## config.mk

```make
export PLATFORM = asap7
export DESIGN_NAME = bit_stream_sequencer
export DESIGN_NICKNAME = d
export VERILOG_FILES = /design/src/rtl/bit_stream_sequencer.sv
export SDC_FILE = /design/constraint.sdc
export NUM_CORES = 1
export LEC_CHECK = 0
export BUFFER_PORTS_ARGS = -buffer_cell BUFx2_ASAP7_75t_R
export CAP_MARGIN = 20
export CELL_PAD_IN_SITES_DETAIL_PLACEMENT = 1
export CELL_PAD_IN_SITES_GLOBAL_PLACEMENT = 2
export CORE_MARGIN = 1.2
export CORE_UTILIZATION = 42
export CORNER = BC
export CTS_CLUSTER_SIZE = 40
export DETAILED_ROUTE_END_ITERATION = 7
export PLACE_DENSITY = 0.95
export SLEW_MARGIN = 15
export SYNTH_ARGS = -nofsm -noshare
export SYNTH_HDL_FRONTEND = slang
export SYNTH_SLANG_ARGS = --single-unit
```

## constraint.sdc

```tcl
# times in ps, capacitances in fF
create_clock -name clk -period 688 [get_ports clk]
set_clock_uncertainty 15 [all_clocks]
set_input_delay 0 -clock clk [delete_from_list [all_inputs] [get_ports clk]]
set_output_delay 0 -clock clk [all_outputs]
set_load 1 [all_outputs]
```

## src/rtl/bit_stream_sequencer.sv

```systemverilog
// Feeds the consecutive-bit detector from a manual bit FIFO or a loaded playback pattern, and counts detections.
// Latency: play_start -> first pulse 1 cycle; manual bit into an idle, empty FIFO -> pulse 2 cycles; pulses GAP_CYCLES+1 apart.
// Backpressure: none upstream; a manual entry arriving while the FIFO is full (and not popping) is discarded with drop.
module bit_stream_sequencer #(
    parameter int GAP_CYCLES = 3,
    parameter int FIFO_DEPTH = 4,
    parameter int PAT_LEN    = 8,
    parameter int CNT_W      = 8
) (
    input  logic               clk,
    input  logic               reset,
    input  logic               in_zero,
    input  logic               in_one,
    input  logic               play_start,
    input  logic               play_abort,
    input  logic [PAT_LEN-1:0] pattern,
    input  logic               detected_00,
    input  logic               detected_11,
    input  logic               clr_cnt,
    output logic               btn0_pulse,
    output logic               btn2_pulse,
    output logic [CNT_W-1:0]   cnt_00,
    output logic [CNT_W-1:0]   cnt_11,
    output logic               busy,
    output logic               fifo_full,
    output logic               drop
);
    localparam int AW = (FIFO_DEPTH > 1) ? $clog2(FIFO_DEPTH) : 1;
    localparam int GW = $clog2(GAP_CYCLES + 1);
    localparam int IW = (PAT_LEN > 1) ? $clog2(PAT_LEN) : 1;
    localparam logic [AW:0]      FULL_CNT = (AW+1)'(FIFO_DEPTH);
    localparam logic [CNT_W-1:0] CNT_MAX  = '1;

    typedef enum logic [1:0] {IDLE, ISSUE, GAP} state_t;
    typedef enum logic {MAN, PLAY} src_t;

    state_t             state;
    src_t               src;
    logic [IW-1:0]      idx;
    logic [PAT_LEN-1:0] shreg;
    logic [GW-1:0]      gap_cnt;

    logic               mem [FIFO_DEPTH];
    logic [AW-1:0]      rd_ptr, wr_ptr;
    logic [AW:0]        count, count_nxt;

    logic fifo_ne, head, gap_done, abort, pop, push_req, push, drop_nxt, to_idle;
    logic d00_q, d11_q;

    assign fifo_ne  = (count != '0);
    assign head     = mem[rd_ptr];
    assign gap_done = (state == GAP) && (gap_cnt == GW'(1));
    assign abort    = play_abort && (src == PLAY) && (state != IDLE);
    // The FSM pops before the push is judged, so a full FIFO still accepts a push in a popping cycle.
    assign pop      = fifo_ne && (((state == IDLE) && !play_start) || (gap_done && (src == MAN)));
    assign push_req = in_zero ^ in_one;
    assign push     = push_req && ((count != FULL_CNT) || pop);
    assign drop_nxt = (in_zero && in_one) || (push_req && !push);

    always_comb begin
        count_nxt = count;
        if (push && !pop)
            count_nxt = count + 1'b1;
        else if (pop && !push)
            count_nxt = count - 1'b1;
    end

    always_comb begin
        to_idle = 1'b0;
        case (state)
            IDLE:    to_idle = !play_start && !fifo_ne;
            ISSUE:   to_idle = abort;
            GAP:     to_idle = abort || (gap_done && !((src == PLAY) && (idx != '0))
                                                  && !((src == MAN) && fifo_ne));
            default: to_idle = 1'b1;
        endcase
    end

    always_ff @(posedge clk or negedge reset) begin
        if (!reset) begin
            for (int i = 0; i < FIFO_DEPTH; i++) mem[i] <= 1'b0;
            rd_ptr <= '0;
            wr_ptr <= '0;
            count  <= '0;
        end else begin
            if (push) begin
                mem[wr_ptr] <= in_one;
                wr_ptr      <= wr_ptr + 1'b1;
            end
            if (pop)
                rd_ptr <= rd_ptr + 1'b1;
            count <= count_nxt;
        end
    end

    // Pulses are set on entry to ISSUE so they are high for exactly the ISSUE cycle.
    always_ff @(posedge clk or negedge reset) begin
        if (!reset) begin
            state      <= IDLE;
            src        <= MAN;
            idx        <= '0;
            shreg      <= '0;
            gap_cnt    <= '0;
            btn0_pulse <= 1'b0;
            btn2_pulse <= 1'b0;
            busy       <= 1'b0;
            fifo_full  <= 1'b0;
            drop       <= 1'b0;
        end else begin
            btn0_pulse <= 1'b0;
            btn2_pulse <= 1'b0;
            busy       <= !to_idle || (count_nxt != '0);
            fifo_full  <= (count_nxt == FULL_CNT);
            drop       <= drop_nxt;
            case (state)
                IDLE: begin
                    if (play_start) begin
                        shreg      <= pattern;
                        idx        <= IW'(PAT_LEN - 1);
                        src        <= PLAY;
                        state      <= ISSUE;
                        btn2_pulse <= pattern[PAT_LEN-1];
                        btn0_pulse <= !pattern[PAT_LEN-1];
                    end else if (fifo_ne) begin
                        src        <= MAN;
                        state      <= ISSUE;
                        btn2_pulse <= head;
                        btn0_pulse <= !head;
                    end
                end
                ISSUE: begin
                    if (abort) begin
                        state <= IDLE;
                    end else begin
                        gap_cnt <= GW'(GAP_CYCLES);
                        state   <= GAP;
                    end
                end
                GAP: begin
                    if (abort) begin
                        state <= IDLE;
                    end else if (!gap_done) begin
                        gap_cnt <= gap_cnt - 1'b1;
                    end else if ((src == PLAY) && (idx != '0)) begin
                        idx        <= idx - 1'b1;
                        shreg      <= {shreg[PAT_LEN-2:0], 1'b0};
                        state      <= ISSUE;
                        btn2_pulse <= shreg[PAT_LEN-2];
                        btn0_pulse <= !shreg[PAT_LEN-2];
                    end else if ((src == MAN) && fifo_ne) begin
                        state      <= ISSUE;
                        btn2_pulse <= head;
                        btn0_pulse <= !head;
                    end else begin
                        state <= IDLE;
                    end
                end
                default: state <= IDLE;
            endcase
        end
    end

    always_ff @(posedge clk or negedge reset) begin
        if (!reset) begin
            d00_q  <= 1'b0;
            d11_q  <= 1'b0;
            cnt_00 <= '0;
            cnt_11 <= '0;
        end else begin
            d00_q <= detected_00;
            d11_q <= detected_11;
            if (clr_cnt)
                cnt_00 <= '0;
            else if (detected_00 && !d00_q && (cnt_00 != CNT_MAX))
                cnt_00 <= cnt_00 + 1'b1;
            if (clr_cnt)
                cnt_11 <= '0;
            else if (detected_11 && !d11_q && (cnt_11 != CNT_MAX))
                cnt_11 <= cnt_11 + 1'b1;
        end
    end
endmodule

```

Word-level counts from Yosys, hierarchy flattened:

Cells that the tools add are included.

* register bits after elaboration: 49
* latch bits: 0
* bits in writable memories: 0
* memory bits (read-only): 0
* bits of input ports: 17
* output and inout port bits: 21
* word-level logic and storage cells: 154
* memories: 0

* add/sub/neg operators: 8
* multipliers: 0
* divide/modulo/power cells: 0
* order comparisons: 3
* equality and inequality tests: 15
* shift-type cells: 0
* mux-type cells: 51
* bitwise gates (word level): 4
* reduce and logical (&&, ||, !) cells: 52

Operators by type and width (count)
* $mux W8: 4
* $mux W7: 4
* $logic_and A1 B1 Y1: 21
* $mux W1: 19
* $mux W3: 6
* $add A8 B1 Y8 const B: 2
* $mux W2: 8
* $ne A8 B8 Y1 const B: 2
* $pmux W7 S2: 1
* $logic_not A1 Y1: 12
* $reduce_bool A2 Y1: 6
* $ne A2 B2 Y1 const B: 5
* $ne A3 B3 Y1 const B: 3
* $reduce_bool A3 Y1: 3
* $ge A3 B3 Y1 const B: 2
* $not A2 Y3: 2
* $pmux W2 S3: 1
* $pmux W3 S2: 1
* $sub A3 B1 Y3 const B: 2
* $logic_or A1 B1 Y1: 5
* $reduce_and A5 Y1: 1
* $add A2 B1 Y2 const B: 2
* $bwmux W4: 1
* $eq A2 B1 Y1 const B: 2
* other kinds (16): 18

Longest topological paths before layout:

* word-level depth: 13
* mapped depth: 8
* gate-level depth less buffers: 6

Worst setup path after synthesis:

No wires, ideal clock.

* kind: flip-flop to flip-flop
* from: reg idx[1]
* to: reg idx[0]
* library setup time: 14.7 ps
* arrival time: 195.7 ps
* data required time: 658.3 ps
* setup slack: 462.6 ps
* cell stages (with the launch flop): 8
* buffers on the path: 2
* period minus slack after synthesis: 225.4 ps
* path through: DFFASRHQNx1 AND3x1 NOR3x1 AND5x1 OR2x2 BUFx2 BUFx2 OA21x2

* longest elaborated chain between the ends: 4

RTL lines
* from (decl): line 39 `logic [IW-1:0] idx;`
* from (signal assigned): line 119 `idx <= IW'(PAT_LEN - 1);`
* from (signal assigned): line 145 `idx <= idx - 1'b1;`
* $reduce_bool A3 Y1: line 144 `end else if ((src == PLAY) && (idx != '0)) begin`
* $logic_and A1 B1 Y1: line 144
* $ne A2 B1 Y1 (no line)
* $reduce_and A5 Y1 (no line)

No other way between the ends.
A chain may end at the register's enable or synchronous reset.

Worst setup path after layout:

* from: reg state[1]
* to: reg mem[1] in the netlist's numbering

* longest elaborated chain between the ends: 7
* elaborated cells on any way between the ends: 9
* classes of those cells: eq/ne: 1; reduce/logical: 8

RTL lines
* from (decl): line 37 `state_t state;`
* from (signal assigned): line 99 `state <= IDLE;`
* from (signal assigned): line 121 `state <= ISSUE;`
* from (signal assigned): line 126 `state <= ISSUE;`
* $eq A2 B2 Y1: line 52 `assign gap_done = (state == GAP) && (gap_cnt == GW'(1));`
* $logic_and A1 B1 Y1: line 52
* $logic_and A1 B1 Y1: line 55 `assign pop = fifo_ne && (((state == IDLE) && !play_start) || (gap_done && (src == MAN)));`
* $logic_or A1 B1 Y1 *: line 55
* $logic_and A1 B1 Y1 *: line 55
* $logic_or A1 B1 Y1 *: line 57 `assign push = push_req && ((count != FULL_CNT) || pop);`
* $logic_and A1 B1 Y1 *: line 57
* to (signal, indexed assignment): line 87 `mem[wr_ptr] <= in_one;`
* to (decl): line 43 `logic mem [FIFO_DEPTH];`

Mark *: on every way between the ends. The rest lies on a longest branch, timed or not.

==> summary.md <==
| Metric | Value |
|---|---|
| Total CTS buffers | `5` |
| Place WS | `about 450 ps` |
| Power per cell area | `roughly 8600 nW/um^2` |
| Max cap viols | `0` |
| Failing checks | `hold timing` |
| Setup TNS | `0 ps` |
| Total Die Area | `between 100 and 150 sq um` |
| Outcome | `finished, violations left` |
| Final Setup Violations | `0` |
| Flop-to-flop setup slack | `roughly 440 ps` |
| Filler Cell Count | `700` |
| First-pass GRT wire length | `~1400 microns` |
| Critical path arrival | `roughly 270 ps` |
| Pins Over Slew Limit | `0` |
| Flops & latches, synth | `49` |
| Drt total wl | `873 microns` |
| P_leak | `between 20 and 25 nW` |
| CP max FO | `8` |
| Share of cells above drive strength 1 | `0.3735` |
| Unrepaired setup endpoints after global routing | `no` |
| N_diodes | `0` |
| Fin crit share | `0.3629` |
| Most frequent cells in the layout | `BUFx2 (109), INVx1 (49), DFFASRHQNx1 (49), TIEHIx1 (49), AO21x1 (21)` |
| Relative slew slack | `0.4719` |
| Std-Cell Rows | `35` |
| Peak supply drop | `approximately 2 mV` |
| Drt pass-1 iters | `3` |
| CP required | `just over 700 ps` |
| Most Used Layer, Global Route | `M3` |
| Register area share after synthesis | `0.4793` |
| Syn. warnings | `1` |
| Core ar. | `roughly 90 sq um` |
| Grt total ovfl | `0` |
| Num Clock Sinks | `49` |
| Slew at the pin closest to its max-slew limit | `between 150 and 200 ps` |
| Remaining antenna violation count | `0` |
| Unique masters post-synth | `32` |
| Finished Cell Area | `between 50 and 60 sq um` |
| Clock buffer depth | `2` |
| Global Route Usage Sum | `0.07332` |
| Ys flop type | `DFFASRHQNx1` |
| DRC viols | `0` |
| Via count | `between 3000 and 4000` |
| M2 usage | `0.1598` |
| CTS Root Buffer Type | `BUFx2` |
| PortBufs | `37` |
| Hold WS | `-1.286 ps` |
| Layout area overhead | `31.11%` |
| Min Tclk post-route | `249.7 ps` |
| CP endpoint kind | `flop` |
| Grt M4 use | `0.01785` |
| Vias in the first global route | `2951` |
| Commonest non-fill, non-tap cell in the layout | `BUFx2` |
| Fin worst setup slack | `~440 ps` |
| Largest net degree at the start of global routing | `50` |
| Post-DP HPWL | `514.2 microns` |
| Die width | `between 10 and 15 microns` |
| GR Util M3 | `0.1626` |
| Placed inst area | `~45 sq um` |
| CTS tree | `built` |
| Starting Density | `0.4291` |
| Clk slew on worst S/H paths | `about 33 ps` |
| Worst-skew pair later-pin latency | `roughly 43 ps` |
| Fin. Hold Viols | `1` |
| Synth Instances | `around 280` |
| Post-synth design cell area | `between 30 and 40 sq um` |
| CP startpoint kind | `flop` |
| CTS H-tree depth | `2` |
| Crit path kind | `reg -> reg` |
| Post-synthesis async set-or-reset flop share | `1.000` |
| Routed WL per cell | `1.743 microns` |
| GPL Wtd Cong | `0.4984` |
| Vias per std cell | `approximately 6.1` |
| Tightest Hold Check Type | `in -> async` |
| DR iter-0 viols | `between 80 and 90` |
| Post-CTS Setup Bufs | `0` |
| CTS Hold Bufs | `between 60 and 70` |
| Die height | `12.01 microns` |
| Max Freq | `about 4000 MHz` |
| Post_cts resized | `0` |
| IO Count | `38` |
| Final nets | `around 450` |
| Synth Area per Inst | `approximately 0.14 sq um` |
## synthesized netlist by cell type, types with 2 or more instances
master / count / area (sq um)
DFFASRHQNx1: 49 / 18.57
INVx1: 49 / 2.143
AO21x1: 21 / 1.837
NAND2x1: 20 / 1.750
AND3x1: 17 / 1.487
NOR2x1: 17 / 1.487
OA21x2: 16 / 1.633
OR3x1: 16 / 1.400
OA211x2: 8 / 0.9331
OAI21x1: 8 / 0.9331
OR2x2: 8 / 0.6998
AND2x2: 6 / 0.5249
BUFx2: 6 / 0.4374
XNOR2x2: 6 / 0.9623
AND4x1: 5 / 0.5103
OR4x1: 4 / 0.4082
AOI21x1: 3 / 0.3499
AO222x2: 2 / 0.3499
AO22x1: 2 / 0.2624
AOI221x1: 2 / 0.4082
NOR3x1: 2 / 0.3208
## critical path, cell delays in order (launching register included)
cell and delay (ps):
DFFASRHQNx1 67, INVx3 18, AND4x2 35, OA21x2 27
OA21x2 26, AND4x1 24, BUFx2 14, AO21x1 11
## where the power goes
group          total, mW  leakage [nW]  switching [mW]  internal (mW)
registers          0.169          5.48          0.0386          0.131
logic              0.201          18.1          0.0941          0.106
clock network     0.0665         0.739          0.0357         0.0308
## flip-flops by register name (all words and copies together) (netlist names)
signal,count
cnt_00,8
cnt_11,8
shreg,7
mem,4
count,3
idx,3
gap_cnt,2
rd_ptr,2
state,2
wr_ptr,2
btn0_pulse,1
btn2_pulse,1
busy,1
d00_q,1
d11_q,1
drop,1
fifo_full,1
src,1
## logic make-up after synthesis
kind of cell             after synthesis  synth area share
AO/OA/AOI/OAI                         65            0.1843
AND/OR/NAND/NOR                       99            0.2348
buffers and inverters                 57           0.07223
XOR/XNOR                               6           0.02483
flip-flops                            49            0.4793
adder cells (fa/ha/maj)                1          0.003386
other                                  1          0.001129
## per-layer routing
layer / wire length [microns] / share of wire / vias to the layer above
M5: 14 / 0.016 / 0
M6: 0 / 0 / 0
M4: 61 / 0.070 / 14
M1: - / - / 1182
M3: 467 / 0.53 / 161
M7: 0 / 0 / -
M2: 329 / 0.38 / 1691
## area by class of cell
cell class / instances / area [sq um] / area share
sequential: 49 / 18.57 / 0.3656
multi-input combinational: 171 / 17.34 / 0.3412
timing repair buffer: 104 / 7.582 / 0.1492
inverter: 50 / 2.216 / 0.04362
tie: 49 / 2.143 / 0.04218
tap: 70 / 2.041 / 0.04017
clock buffer: 7 / 0.8311 / 0.01636
clock inverter: 1 / 0.08748 / 0.001722
## stage by stage
step,utilization,total power [mW],hold slack (ps),cells
final,0.5626,0.4364,-1.286,501
after global placement,0.4983,0.3406,-12.06,426
after floorplan,-,0.3239,-31.90,326
after CTS,0.5617,0.4315,0.1251,500
after detailed placement,0.4983,0.3432,-12.05,426
after global routing,0.5626,0.4506,0.8284,501
## worst paths after layout
| path | startpoint | endpoint | cells after the start |
|---|---|---|---|
| setup / recovery | state[1]$_DFFE_PN0P_ | mem[1]$_DFFE_PN0P_ | 7 |
| hold / removal | reset | cnt_11[0]$_DFFE_PN0P_ | 4 |
| setup reg to reg | state[1]$_DFFE_PN0P_ | mem[1]$_DFFE_PN0P_ | 7 |
| hold reg to reg | idx[2]$_DFFE_PN0P_ | idx[2]$_DFFE_PN0P_ | 1 |
| max in group asynchronous | reset | drop$_DFF_PN0_ | 4 |
| min in group clk | pattern[6] | shreg[6]$_DFFE_PN0P_ | 6 |
No activity file was read; power rests on OpenSTA's default activity.
